===== config.mk =====
export PLATFORM = asap7
export DESIGN_NAME = panel_input_cond_flat
export DESIGN_NICKNAME = d
export VERILOG_FILES = /design/src/rtl/panel_input_cond_pkg.sv /design/src/rtl/panel_input_cond_if.sv /design/src/rtl/panel_input_cond_input_debounce.sv /design/src/rtl/panel_input_cond.sv /design/src/flat_wrapper.sv
export SDC_FILE = /design/constraint.sdc
export NUM_CORES = 1
export LEC_CHECK = 0
export ABC_CLOCK_PERIOD_IN_PS = 340
export BUFFER_PORTS_ARGS = -buffer_cell BUFx2_ASAP7_75t_R
export CAP_MARGIN = 40
export CORE_ASPECT_RATIO = 1.4
export CORE_MARGIN = 1
export CORE_UTILIZATION = 40
export CORNER = TC
export DETAILED_ROUTE_END_ITERATION = 16
export HOLD_SLACK_MARGIN = 8.0
export SLEW_MARGIN = 20
export SYNTH_ARGS = -nofsm -noshare
export SYNTH_HDL_FRONTEND = slang
export SYNTH_SLANG_ARGS = --single-unit
export TNS_END_PERCENT = 100

===== constraint.sdc =====
# times in ps, capacitances in fF
create_clock -name clk -period 340 [get_ports clk]
set_input_delay 17 -clock clk [delete_from_list [all_inputs] [get_ports clk]]
set_output_delay 17 -clock clk [all_outputs]
set_load 0.5 [all_outputs]

===== src/rtl/panel_input_cond_pkg.sv =====
// Shared constants and types for the panel input conditioner and the pattern generator.
// Holds the pattern encodings, the scale and index limits, and the debounce default.
package panel_input_cond_pkg;

  typedef enum logic [2:0] {
    PATTN_NONE = 3'b000,
    PATTN_BARS = 3'b001,
    PATTN_TRI  = 3'b010,
    PATTN_CIRC = 3'b100
  } pattn_e;

  localparam int unsigned DEB_LIMIT_DEF = 32'h000F_FFFE;
  localparam int unsigned IDX_MAX_DEF   = 7;
  localparam int unsigned SCAL_MIN_DEF  = 1;
  localparam int unsigned SCAL_MAX_DEF  = 5;

  // Lane numbering for the synchronizer-only and debounced input groups.
  localparam int NUM_SYNC  = 3;
  localparam int SYNC_A    = 0;
  localparam int SYNC_B    = 1;
  localparam int SYNC_UP   = 2;

  localparam int NUM_DEB   = 4;
  localparam int LANE_DWN  = 0;
  localparam int LANE_BTN0 = 1;
  localparam int LANE_BTN1 = 2;
  localparam int LANE_BTN2 = 3;

  typedef struct packed {
    logic [3:0] indx;
    logic       rsvd;
    logic [2:0] scal;
  } led_t;

  // acc = {btn2, btn1, btn0}; the lowest-numbered button wins a same-cycle tie.
  function automatic pattn_e btn_pattn(input logic [2:0] acc, input pattn_e cur);
    pattn_e nxt;
    nxt = cur;
    if (acc[0])      nxt = PATTN_BARS;
    else if (acc[1]) nxt = PATTN_TRI;
    else if (acc[2]) nxt = PATTN_CIRC;
    return nxt;
  endfunction

endpackage


===== src/rtl/panel_input_cond_if.sv =====
// Raw panel pins in, conditioned control state out.
interface panel_input_cond_if;
  logic       rot_A;
  logic       rot_B;
  logic       rot_dwn;
  logic       BTN0;
  logic       BTN1;
  logic       BTN2;
  logic       scal_up;
  logic [2:0] pattn;
  logic [2:0] pattn_scal;
  logic [3:0] rot_indx;
  logic       rot_step;
  logic       rot_dir;
  logic       press;
  logic [7:0] led;

  modport slave (
    input  rot_A, rot_B, rot_dwn, BTN0, BTN1, BTN2, scal_up,
    output pattn, pattn_scal, rot_indx, rot_step, rot_dir, press, led
  );

  modport master (
    output rot_A, rot_B, rot_dwn, BTN0, BTN1, BTN2, scal_up,
    input  pattn, pattn_scal, rot_indx, rot_step, rot_dir, press, led
  );
endinterface


===== src/rtl/panel_input_cond_input_debounce.sv =====
// One input lane: 2-flop synchronizer, optionally followed by a saturating
// hold counter that fires a single accept pulse when the hold reaches DEB_LIMIT.
module input_debounce
  import panel_input_cond_pkg::*;
#(
  parameter int          DEB_W     = 20,
  parameter int unsigned DEB_LIMIT = DEB_LIMIT_DEF,
  parameter bit          SYNC_ONLY = 1'b0,
  parameter bit          RST_VAL   = 1'b0
) (
  input  logic clk,
  input  logic reset,
  input  logic din,
  output logic sync,
  output logic accept
);
  localparam logic [DEB_W-1:0] LIM = DEB_W'(DEB_LIMIT);
  localparam logic [DEB_W-1:0] ONE = DEB_W'(1);

  logic [1:0]       sync_q;
  logic [DEB_W-1:0] cnt;
  logic             acc_q;

  always_ff @(posedge clk or negedge reset) begin
    if (!reset) sync_q <= {2{RST_VAL}};
    else        sync_q <= {sync_q[0], din};
  end

  assign sync = sync_q[1];

  // Sync-only lanes pin the counter at zero so it folds away entirely.
  always_ff @(posedge clk or negedge reset) begin
    if (!reset) begin
      cnt   <= '0;
      acc_q <= 1'b0;
    end else if (SYNC_ONLY) begin
      cnt   <= '0;
      acc_q <= 1'b0;
    end else begin
      acc_q <= sync_q[1] && (cnt == LIM - ONE);
      if (!sync_q[1])     cnt <= '0;
      else if (cnt < LIM) cnt <= cnt + ONE;
    end
  end

  assign accept = acc_q;

endmodule


===== src/rtl/panel_input_cond.sv =====
// Panel input conditioner: synchronizes encoder pins, filters quadrature into
// detents, debounces push/buttons and holds pattern, scale and rotation state.
module panel_input_cond
  import panel_input_cond_pkg::*;
#(
  parameter int          DEB_W     = 20,
  parameter int unsigned DEB_LIMIT = DEB_LIMIT_DEF,
  parameter int unsigned IDX_MAX   = IDX_MAX_DEF,
  parameter int unsigned SCAL_MIN  = SCAL_MIN_DEF,
  parameter int unsigned SCAL_MAX  = SCAL_MAX_DEF
) (
  input logic               clk,
  input logic               reset,
  panel_input_cond_if.slave pif
);
  localparam logic [3:0] IDX_TOP = 4'(IDX_MAX);
  localparam logic [2:0] SCAL_LO = 3'(SCAL_MIN);
  localparam logic [2:0] SCAL_HI = 3'(SCAL_MAX);

  logic [NUM_SYNC-1:0] sync_raw, sync_lvl, sync_acc_unused;
  logic [NUM_DEB-1:0]  deb_raw, deb_acc, deb_lvl_unused;

  assign sync_raw[SYNC_A]   = pif.rot_A;
  assign sync_raw[SYNC_B]   = pif.rot_B;
  assign sync_raw[SYNC_UP]  = pif.scal_up;
  assign deb_raw[LANE_DWN]  = pif.rot_dwn;
  assign deb_raw[LANE_BTN0] = pif.BTN0;
  assign deb_raw[LANE_BTN1] = pif.BTN1;
  assign deb_raw[LANE_BTN2] = pif.BTN2;

  // Encoder channels idle high, so their synchronizers come out of reset at 1.
  for (genvar i = 0; i < NUM_SYNC; i++) begin : g_sync
    input_debounce #(
      .DEB_W(DEB_W), .DEB_LIMIT(DEB_LIMIT), .SYNC_ONLY(1'b1), .RST_VAL(i != SYNC_UP)
    ) u_lane (
      .clk(clk), .reset(reset), .din(sync_raw[i]),
      .sync(sync_lvl[i]), .accept(sync_acc_unused[i])
    );
  end

  for (genvar i = 0; i < NUM_DEB; i++) begin : g_deb
    input_debounce #(
      .DEB_W(DEB_W), .DEB_LIMIT(DEB_LIMIT), .SYNC_ONLY(1'b0), .RST_VAL(1'b0)
    ) u_lane (
      .clk(clk), .reset(reset), .din(deb_raw[i]),
      .sync(deb_lvl_unused[i]), .accept(deb_acc[i])
    );
  end

  logic a_s, b_s, up_s;
  assign a_s  = sync_lvl[SYNC_A];
  assign b_s  = sync_lvl[SYNC_B];
  assign up_s = sync_lvl[SYNC_UP];

  // q1 tracks the last full-agreement state (11/00), q2 the last split state (01/10);
  // chatter inside one state class cannot move either flag.
  logic q1, q2, q1_d, detent;

  always_ff @(posedge clk or negedge reset) begin
    if (!reset) begin
      q1   <= 1'b1;
      q2   <= 1'b1;
      q1_d <= 1'b1;
    end else begin
      q1_d <= q1;
      if (a_s && b_s)        q1 <= 1'b1;
      else if (!a_s && !b_s) q1 <= 1'b0;
      if (!a_s && b_s)       q2 <= 1'b1;
      else if (a_s && !b_s)  q2 <= 1'b0;
    end
  end

  assign detent = q1 & ~q1_d;

  logic [3:0] indx_q;
  logic       step_q, dir_q;

  always_ff @(posedge clk or negedge reset) begin
    if (!reset) begin
      indx_q <= 4'd0;
      step_q <= 1'b0;
      dir_q  <= 1'b0;
    end else begin
      step_q <= detent;
      if (detent) begin
        dir_q <= q2;
        if (q2) indx_q <= (indx_q == 4'd0) ? IDX_TOP : indx_q - 4'd1;
        else    indx_q <= (indx_q == IDX_TOP) ? 4'd0 : indx_q + 4'd1;
      end
    end
  end

  logic [2:0] scal_q;
  logic       press_q;
  pattn_e     pattn_q;

  always_ff @(posedge clk or negedge reset) begin
    if (!reset) begin
      scal_q  <= 3'd0;
      press_q <= 1'b0;
      pattn_q <= PATTN_NONE;
    end else begin
      press_q <= deb_acc[LANE_DWN];
      // A decrement from 0 is blocked by the SCAL_LO floor, so 0 sticks.
      if (deb_acc[LANE_DWN]) begin
        if (up_s) begin
          if (scal_q < SCAL_HI) scal_q <= scal_q + 3'd1;
        end else if (scal_q > SCAL_LO) begin
          scal_q <= scal_q - 3'd1;
        end
      end
      pattn_q <= btn_pattn(deb_acc[LANE_BTN2:LANE_BTN0], pattn_q);
    end
  end

  led_t led_w;
  assign led_w = '{indx: indx_q, rsvd: 1'b0, scal: scal_q};

  assign pif.pattn      = pattn_q;
  assign pif.pattn_scal = scal_q;
  assign pif.rot_indx   = indx_q;
  assign pif.rot_step   = step_q;
  assign pif.rot_dir    = dir_q;
  assign pif.press      = press_q;
  assign pif.led        = led_w;

endmodule

===== src/flat_wrapper.sv =====
// flat-port wrapper written by rule: the top's interface ports become plain ports
module panel_input_cond_flat import panel_input_cond_pkg::*;
#(
  parameter int          DEB_W     = 20,
  parameter int unsigned DEB_LIMIT = DEB_LIMIT_DEF,
  parameter int unsigned IDX_MAX   = IDX_MAX_DEF,
  parameter int unsigned SCAL_MIN  = SCAL_MIN_DEF,
  parameter int unsigned SCAL_MAX  = SCAL_MAX_DEF
)
  (clk, reset, pif_rot_A, pif_rot_B, pif_rot_dwn, pif_BTN0, pif_BTN1, pif_BTN2, pif_scal_up, pif_pattn, pif_pattn_scal, pif_rot_indx, pif_rot_step, pif_rot_dir, pif_press, pif_led);
  panel_input_cond_if pif_i ();
  input logic clk;
  input logic reset;
  input wire logic [$bits(pif_i.rot_A)-1:0] pif_rot_A;
  input wire logic [$bits(pif_i.rot_B)-1:0] pif_rot_B;
  input wire logic [$bits(pif_i.rot_dwn)-1:0] pif_rot_dwn;
  input wire logic [$bits(pif_i.BTN0)-1:0] pif_BTN0;
  input wire logic [$bits(pif_i.BTN1)-1:0] pif_BTN1;
  input wire logic [$bits(pif_i.BTN2)-1:0] pif_BTN2;
  input wire logic [$bits(pif_i.scal_up)-1:0] pif_scal_up;
  output wire logic [$bits(pif_i.pattn)-1:0] pif_pattn;
  output wire logic [$bits(pif_i.pattn_scal)-1:0] pif_pattn_scal;
  output wire logic [$bits(pif_i.rot_indx)-1:0] pif_rot_indx;
  output wire logic [$bits(pif_i.rot_step)-1:0] pif_rot_step;
  output wire logic [$bits(pif_i.rot_dir)-1:0] pif_rot_dir;
  output wire logic [$bits(pif_i.press)-1:0] pif_press;
  output wire logic [$bits(pif_i.led)-1:0] pif_led;
  assign pif_i.rot_A = pif_rot_A;
  assign pif_i.rot_B = pif_rot_B;
  assign pif_i.rot_dwn = pif_rot_dwn;
  assign pif_i.BTN0 = pif_BTN0;
  assign pif_i.BTN1 = pif_BTN1;
  assign pif_i.BTN2 = pif_BTN2;
  assign pif_i.scal_up = pif_scal_up;
  assign pif_pattn = pif_i.pattn;
  assign pif_pattn_scal = pif_i.pattn_scal;
  assign pif_rot_indx = pif_i.rot_indx;
  assign pif_rot_step = pif_i.rot_step;
  assign pif_rot_dir = pif_i.rot_dir;
  assign pif_press = pif_i.press;
  assign pif_led = pif_i.led;
  panel_input_cond #(.DEB_W(DEB_W), .DEB_LIMIT(DEB_LIMIT), .IDX_MAX(IDX_MAX), .SCAL_MIN(SCAL_MIN), .SCAL_MAX(SCAL_MAX)) u_core (.clk(clk), .reset(reset), .pif(pif_i));
endmodule

==> flow_summary.ini, run 1 <==
[logic_synthesis]
synth_top_area_share_pct = 51.8
yosysTopAreaCell = DFFASRHQNx1
synth_ff_type = DFFASRHQNx1
syn_inst = 532
ys_ff_latch = 114
synth_area_sq_um = 83.4
synth_seq_area_share_pct = 51.8
ys.warnings.count = 1
ys_top_cells_by_area = DFFASRHQNx1, OAI21x1, OR4x1
avgSynthCellArea_sq_um = 0.157
ys_types = 34
synthArstFlopShare_pct = 100

[global_route]
grt_pass1_vias = 5423
overflow = 0
grt_max_degree = 77
grt_pass1_wl_um = 2470
grt_use_total_pct = 6.94

[place]
place_area_sq_um = 93.8
post-place-ws_ps = 33.9
io_buffers = 28
hpwl_um = 1010
routabilityCongestion = 0.550

[routing]
wl_per_cell_um = 1.69
routed-wl-m4_um = 94
wl_m3_um = 810
via_per_inst = 6.48
first_pass_iters = 3
drtIter0Drc = 96
drc = 0
vias = 5607
wl_m2_um = 531
ant_nets = 0
postRouteWirelength_um = 1460

[clock_network]
clockBufferDepth = 2
clk_latency_ps = 83
clock_sinks = 114
htreeDepth = 4
cts_setup_buffers = 0
cts.clk_slew.worst_paths_ps = 14
cts_tree = done
clock-root-buffer = BUFx4
cts_buffers = 17

[outcome]
outcome = finished clean

[critical_path]
end_kind = register
start_kind = register
crit_start = u_core.g_deb[1].u_lane.cnt[9]
crit_fanout = 9
critPathCapture = u_core.g_deb[1].u_lane.cnt[18]
required_ps = 403
r2r_cells = 5
r2r_end = u_core.g_deb[1].u_lane.cnt[18]
cp.arrival_ps = 374
crit_type = reg -> reg
r2r-start = u_core.g_deb[1].u_lane.cnt[9]
setup.reg_to_reg.worst_slack_ps = 29

[die]
placementRows = 62
dieHeight_um = 19.1
start_util_pct = 41.0
core_region_area_sq_um = 203
dieArea_sq_um = 271
io_pins = 30
die_width_um = 14.2

[layout]
design_area_sq_um = 102
nFillCells = 1028
syn2layout_area_growth_pct = 22.5
drive_gt1_share_pct = 29.4
final_util_pct = 50.2
nets = 738
n_antenna_cell = 0

[power_and_ir_drop]
leakagePower_uw = 0.0711
power_uw = 832
ir_drop_mv = 2.62
p_per_area_nw_per_um2 = 8150

[timing]
setup_ws_ps = 28.5
tightest_slew_ps = 145
min_period_ps = 311
fin_tns_setup_ps = 0
period_share_pct = 91.6
relSlewSlack_pct = 54.8
skew_ps = 4.94
setup_viol = 0
drv_slew = 0
rsz0062_at_grt = no
max_clock_freq_mhz = 3210
finalHoldViolations = 0

[flow_run]
maxCapViolations = 0

[hold_path]
hold_path_class = in -> async
[power breakdown]
| part | total (uW) | leakage (uW) | switching (uW) | internal [uW] |
|---|---|---|---|---|
| Sequential | 274 | 0.0170 | 14.6 | 260 |
| Clock | 462 | 0.00761 | 156 | 306 |
| Combinational | 95.7 | 0.0465 | 47.6 | 48.1 |
[layer usage]
layer,global-route usage (%),vias up,share of wire [%]
M6,0,0,0
M5,1.86,0,1.6
M1,-,2139,-
M2,14.6,3240,36
M3,15.1,206,55
M4,2.24,22,6.4
M7,0,-,0
[repair_timing]
item,CTS,global route
endpoints found under the setup margin,0,0
gates resized for setup,0,0
hold buffers,40,0
hold endpoints to repair,121,0
[cell type report]
type,count,area [sq um],share of cell area (%)
clock inverters,2,0.146,0.143
repair buffers,89,6.87,6.73
inverters,61,2.67,2.61
well taps,124,3.62,3.54
clock buffers,29,5.19,5.08
tie cells,115,5.03,4.93
multi-input cells,331,35.3,34.6
flip-flops and latches,114,43.2,42.3
[synthesized netlist by cell type, drive strengths merged, types with 14 or more instances]
master / count
DFFASRHQN: 114
INV: 61
OR3: 39
OAI21: 37
OR4: 35
AND3: 26
OA211: 25
BUF: 24
AND2: 23
AO21: 22
NOR2: 19
OR2: 14
[registers in the layout, indices dropped and copies added, names as in the netlist]
register and cells:
u_core.q1_d 1, u_core.pif.pattn_scal 3, u_core.g_deb.u_lane.accept 4, u_core.g_sync.u_lane.sync_q 6, u_core.pif.rot_indx 4, u_core.q1 1, u_core.g_deb.u_lane.cnt 80, u_core.pif.rot_dir 1
u_core.pif.press 1, u_core.pif.rot_step 1, u_core.g_deb.u_lane.sync_q 8, u_core.q2 1, u_core.pif.pattn 3
[through the flow]
| stage | cells | hold WS, ps |
|---|---|---|
| after floorplan | 645 | -9.67 |
| after global placement | 794 | 16.5 |
| after detailed placement | 794 | 16.4 |
| after CTS | 865 | 11.3 |
| after global routing | 865 | 9.27 |
| final | 865 | 13.1 |
[logic make-up after synthesis]
family / Yosys count / synth area share, %
AOI/OAI and AO/OA: 117 / 15.9
xor gates and xnor gates: 23 / 4.46
adders and majority gates: 2 / 0.315
buffers and inverters: 85 / 5.65
DFF: 114 / 51.8
other: 2 / 0.105
and+or+nand+nor: 189 / 21.7
[layout by cell type, fill, tap and decap left out, drive strengths merged]
cell and instances:
AO32 1, AO221 1, AND2 23, DFFASRHQN 114
OAI22 3, OA211 25, OR4 35, NOR3 9
XOR2 11, INV 63, BUF 118, XNOR2 12
NOR2 19, NAND2 9, AND4 4, MAJ 2
TIEHI 114, AOI211 4, OAI21 37, AOI221 1
AOI21 8, AO21 22, AO22 2, AND3 26
OR5 11, OR3 39, TIELO 1, OA21 13
OR2 14
[critical path, stage by stage (launching register included)]
cell         delay, ps
DFFASRHQNx1         74
OR4x1               53
OR3x1               55
OR5x1               54
XOR2x2              35
AND2x2              19
[how the worst min path moves through the flow]
stage	endpoint	slack, ps	start	cells after the start
floorplan	u_core.g_sync[0].u_lane.sync_q[0]	-10	reset	0
global placement	u_core.g_deb[3].u_lane.cnt[4]	17	reset	1
detailed placement	u_core.g_deb[3].u_lane.cnt[4]	16	reset	1
CTS	u_core.g_deb[3].u_lane.cnt[4]	11	reset	6
global route	u_core.g_deb[3].u_lane.cnt[4]	9	reset	6
finish	u_core.g_deb[3].u_lane.cnt[4]	13	reset	6
Power figures use the tool's default switching activity.
==> inputs of run 2 (changes only) <==
Settings changed: CORE_ASPECT_RATIO 1.4 to default.
==> run 2 against run 1 <==
Power fell by 2.7%; highest routed layer unchanged; largest cell class unchanged; count of clock-buffer cells in the layout fell by 8; first-iteration DRC count rose by 42%; wire length fell by 4.4%; via count fell by 0.18%.
==> flow_summary.ini, run 2 (synthesized netlist as in run 1, its figures left out) <==
[die]
dieArea_sq_um = 270
core_region_area_sq_um = 206
die_width_um = 16.4
dieHeight_um = 16.4
io_pins = 30
start_util_pct = 40.6
placementRows = 53

[critical_path]
crit_type = reg -> reg
start_kind = register
setup.reg_to_reg.worst_slack_ps = 30
end_kind = register
crit_fanout = 9
cp.arrival_ps = 373
required_ps = 403

[timing]
setup_viol = 0
hold-worst-slack_ps = 10.4
skew_ps = 5.24
min_period_ps = 310
finalHoldViolations = 0
max_clock_freq_mhz = 3230
fin_tns_setup_ps = 0
rsz0062_at_grt = no
relSlewSlack_pct = 58.7
tightest_slew_ps = 132
period_share_pct = 91.2
drv_slew = 0

[clock_network]
clockBufferDepth = 2
cts_tree = done
cts.clk_slew.worst_paths_ps = 14
cts_buffers = 17
cts_setup_buffers = 0
clock-root-buffer = BUFx4
clk_latency_ps = 83
clock_sinks = 114
htreeDepth = 4

[global_route]
m3_usage_pct = 12.9
grt_max_degree = 60
grt_pass1_wl_um = 2360
m2_usage_pct = 15.6
busiest_layer = M2
grt_use_total_pct = 6.64
use_m4_pct = 2.32
overflow = 0
grt_pass1_vias = 5137

[layout]
layout_common_cells = DFFASRHQNx1, TIEHIx1, BUFx2, INVx1, OR3x1
design_area_sq_um = 101
syn2layout_area_growth_pct = 21.5
register_area_sq_um = 43.2
largest_register_ff_count = 80
drive_gt1_share_pct = 29.5
reg.largest.list = u_core.g_deb.u_lane.cnt (80), u_core.g_deb.u_lane.sync_q (8), u_core.g_sync.u_lane.sync_q (6)
multi_input_area_sq_um = 35.3
final_util_pct = 49.3
nets = 738
top_register = u_core.g_deb.u_lane.cnt
nFillCells = 1048
n_antenna_cell = 0

[place]
routabilityCongestion = 0.578
hpwl_um = 964
place_area_sq_um = 93.4
io_buffers = 28

[outcome]
outcome = finished clean

[routing]
wl_m3_um = 702
ant_nets = 0
wl_m2_um = 574
vias = 5597
drc = 0
via_per_inst = 6.60
wl_per_cell_um = 1.65
routed-wl-m4_um = 90
first_pass_iters = 4
drtIter0Drc = 136
postRouteWirelength_um = 1400

[power_and_ir_drop]
p_per_area_nw_per_um2 = 8000
ir_drop_mv = 3.24
leakagePower_uw = 0.0707

[hold_path]
hold_path_class = in -> async

[flow_run]
maxCapViolations = 0
==> run 2: changes by cell type in the layout (fill, tap and decap cells not counted) <==
cell,change
BUFx3,+1
BUFx2,-4
INVx5,+3
INVx4,+3
INVx3,+3
BUFx8,-5
==> run 2: timing repair <==
action,in CTS,in global routing
resized for setup,0,0
hold buffers,39,0
hold endpoints to repair,121,0
==> run 2: path summary, 6_finish.rpt <==
check / startpoint / to / cells past startpoint
min in group clk: pif_rot_dwn / u_core.g_deb[0].u_lane.sync_q[0] / 6
hold reg to reg: u_core.g_deb[2].u_lane.sync_q[0] / u_core.g_deb[2].u_lane.sync_q[1] / 1
hold / removal: reset / u_core.pif.rot_dir / 5
setup reg to reg: u_core.g_deb[1].u_lane.cnt[9] / u_core.g_deb[1].u_lane.cnt[18] / 5
setup / recovery: u_core.g_deb[1].u_lane.cnt[9] / u_core.g_deb[1].u_lane.cnt[18] / 5
max in group asynchronous: reset / u_core.g_deb[1].u_lane.cnt[14] / 6
==> run 2: cell type report <==
class / instances / area share, %
Clock buffer: 21 / 4.05
Clock inverter: 11 / 0.922
Inverter: 61 / 2.63
Multi-Input combinational cell: 331 / 34.9
Sequential cell: 114 / 42.7
Tap cell: 106 / 3.05
Tie cell: 115 / 4.97
Timing Repair Buffer: 89 / 6.80
==> run 2: power breakdown <==
part	switching (uW)	internal (uW)	total, uW	leakage, uW
Clock	179	261	440	0.00713
Combinational	47.3	48.0	95.3	0.0466
Sequential	14.9	259	274	0.0170
Total	241	569	810	0.0707
==> run 2: critical path, cell delays in order, from the launching register on <==
cell	delay, ps
DFFASRHQNx1	74
OR4x1	53
OR3x1	55
OR5x1	54
XOR2x2	35
AND2x2	19
==> run 2: per-stage QoR <==
stage,instances,setup WS [ps],power (uW)
final,848,30.0,810
after global routing,848,22.5,840
after CTS,848,30.4,818
after detailed placement,777,35.9,368
after global placement,777,38.0,367
after floorplan,645,34.7,341
==> run 2: per-layer routing <==
metal,part of all wire (%),vias up
M7,0,-
M3,50,226
M4,6.4,29
M5,2.0,0
M6,0,0
M1,-,2139
M2,41,3203
==> inputs of run 3 (changes only) <==
Settings changed: CORE_ASPECT_RATIO from default to 0.5.
==> run 3 against run 2 <==
Clock skew is 0.52 ps higher; global-route usage is 0.18 points lower; non-clock buffer count is 1 higher; clock power is 3% higher; combinational power is 0.4% lower; worst hold slack better by 1.9 ps; wire length is 1.6% lower; fmax is 0.91% lower; critical endpoint is now u_core.g_deb[3].u_lane.cnt[15]; largest cell class unchanged; largest power group unchanged.
==> flow_summary.ini, run 3 (synthesized netlist as in run 1, its figures left out) <==
[clock_network]
clk_latency_ps = 83
cts.clk_slew.worst_paths_ps = 15
cts_tree = done
ctsResizeCount = 0
clockBufferDepth = 2
clock-root-buffer = BUFx4
cts_buffers = 17
cts_setup_buffers = 0
clock_sinks = 114
htreeDepth = 4

[routing]
ant_nets = 0
postRouteWirelength_um = 1370
wl_m2_um = 606
drc = 0
drtIter0Drc = 152
wl_m3_um = 662
wl_per_cell_um = 1.68
via_per_inst = 6.80
routed-wl-m4_um = 64
vias = 5549
first_pass_iters = 3

[timing]
setup_ws_ps = 27.1
drv_slew = 0
max_clock_freq_mhz = 3200
setup_viol = 0
finalHoldViolations = 0
rsz0062_at_grt = no
period_share_pct = 92.0
min_period_ps = 313
fin_tns_setup_ps = 0
tightest_slew_ps = 151
relSlewSlack_pct = 52.7
skew_ps = 5.76

[place]
post-place-ws_ps = 30.7
io_buffers = 28
place_inst = 746
hpwl_um = 937
routabilityCongestion = 0.535

[critical_path]
end_kind = register
crit_fanout = 7
cp.arrival_ps = 375
required_ps = 402
crit_type = reg -> reg
start_kind = register

[power_and_ir_drop]
ir_drop_mv = 3.73
leakagePower_uw = 0.0715
power_uw = 823
p_per_area_nw_per_um2 = 8170

[layout]
syn2layout_area_growth_pct = 20.7
reg.largest.list = u_core.g_deb.u_lane.cnt (80), u_core.g_deb.u_lane.sync_q (8), u_core.g_sync.u_lane.sync_q (6)
fin_cells = 816
n_antenna_cell = 0
layout_common_cells = DFFASRHQNx1, TIEHIx1, BUFx2, INVx1, OR3x1
drive_gt1_share_pct = 29.5
top_register = u_core.g_deb.u_lane.cnt
largest_register_ff_count = 80
nets = 739

[global_route]
overflow = 0
grt_pass1_vias = 5128
grt_use_total_pct = 6.46
grt_max_degree = 71
grt_pass1_wl_um = 2340

[hold_path]
hold_path_class = in -> async

[flow_run]
maxCapViolations = 0

[die]
dieArea_sq_um = 274
start_util_pct = 41.0
core_region_area_sq_um = 203
die_width_um = 22.4
placementRows = 37
dieHeight_um = 12.2
io_pins = 30

[outcome]
outcome = finished clean
-- run 3: cell count changes in the layout (fill, tap and decap cells not counted), sizes merged --
cell | previous run | this run
INV | 72 | 70
BUF | 110 | 112
-- run 3: cell type report --
class | instances | area [sq um]
Tie cell | 115 | 5.03
Tap cell | 74 | 2.16
Sequential cell | 114 | 43.2
Multi-Input combinational cell | 331 | 35.3
Clock buffer | 22 | 4.36
Inverter | 61 | 2.67
Fill cell | 1049 | 103
Timing Repair Buffer | 90 | 7.03
Clock inverter | 9 | 0.831
-- run 3: through the flow --
| stage | hold WS [ps] | util, % | cell area [sq um] |
|---|---|---|---|
| 6_report | 12.3 | 49.5 | 101 |
| 5_1_grt | 10.2 | 49.5 | 101 |
| 4_1_cts | 9.22 | 49.5 | 101 |
| 3_3_place_gp | 22.4 | 45.5 | 92.6 |
| 3_5_place_dp | 22.5 | 45.5 | 92.6 |
| 2_1_floorplan | -9.67 | - | 88.3 |
-- run 3: worst paths after layout --
kind                                               endpoint  slack [ps]                              from  cells after the start
hold reg to reg            u_core.g_deb[3].u_lane.sync_q[1]          46  u_core.g_deb[3].u_lane.sync_q[0]                      1
hold / removal                u_core.g_deb[3].u_lane.cnt[7]          12                             reset                      5
max in group asynchronous    u_core.g_deb[2].u_lane.cnt[13]         212                             reset                      6
min in group clk           u_core.g_deb[0].u_lane.sync_q[0]          19                       pif_rot_dwn                      6
setup reg to reg             u_core.g_deb[3].u_lane.cnt[15]          27     u_core.g_deb[3].u_lane.cnt[0]                      5
setup / recovery             u_core.g_deb[3].u_lane.cnt[15]          27     u_core.g_deb[3].u_lane.cnt[0]                      5
-- run 3: worst max-delay path, stage by stage, from the launching register on --
cell	delay (ps)
DFFASRHQNx1	74
OR4x1	63
OR5x1	68
OR4x1	46
OAI22x1	16
AND2x2	23
-- run 3: repair_timing --
item                                    in CTS  in global routing
endpoints found under the hold margin      121                  0
hold buffers                                39                  0
endpoints found under the setup margin       0                  0
-- run 3: layer usage --
layer	share of wire, %	global-route usage (%)	up-vias
M6	0	0	0
M4	4.7	2.17	43
M7	0	0	-
M2	44	15.4	3206
M3	48	12.2	160
M1	-	-	2140
M5	2.8	2.06	0
-- run 3: power breakdown --
group / leakage (uW) / internal, uW / switching (uW) / total [uW]
logic: 0.0470 / 48.0 / 46.9 / 94.9
clock network: 0.00749 / 277 / 177 / 454
registers: 0.0170 / 259 / 14.3 / 274
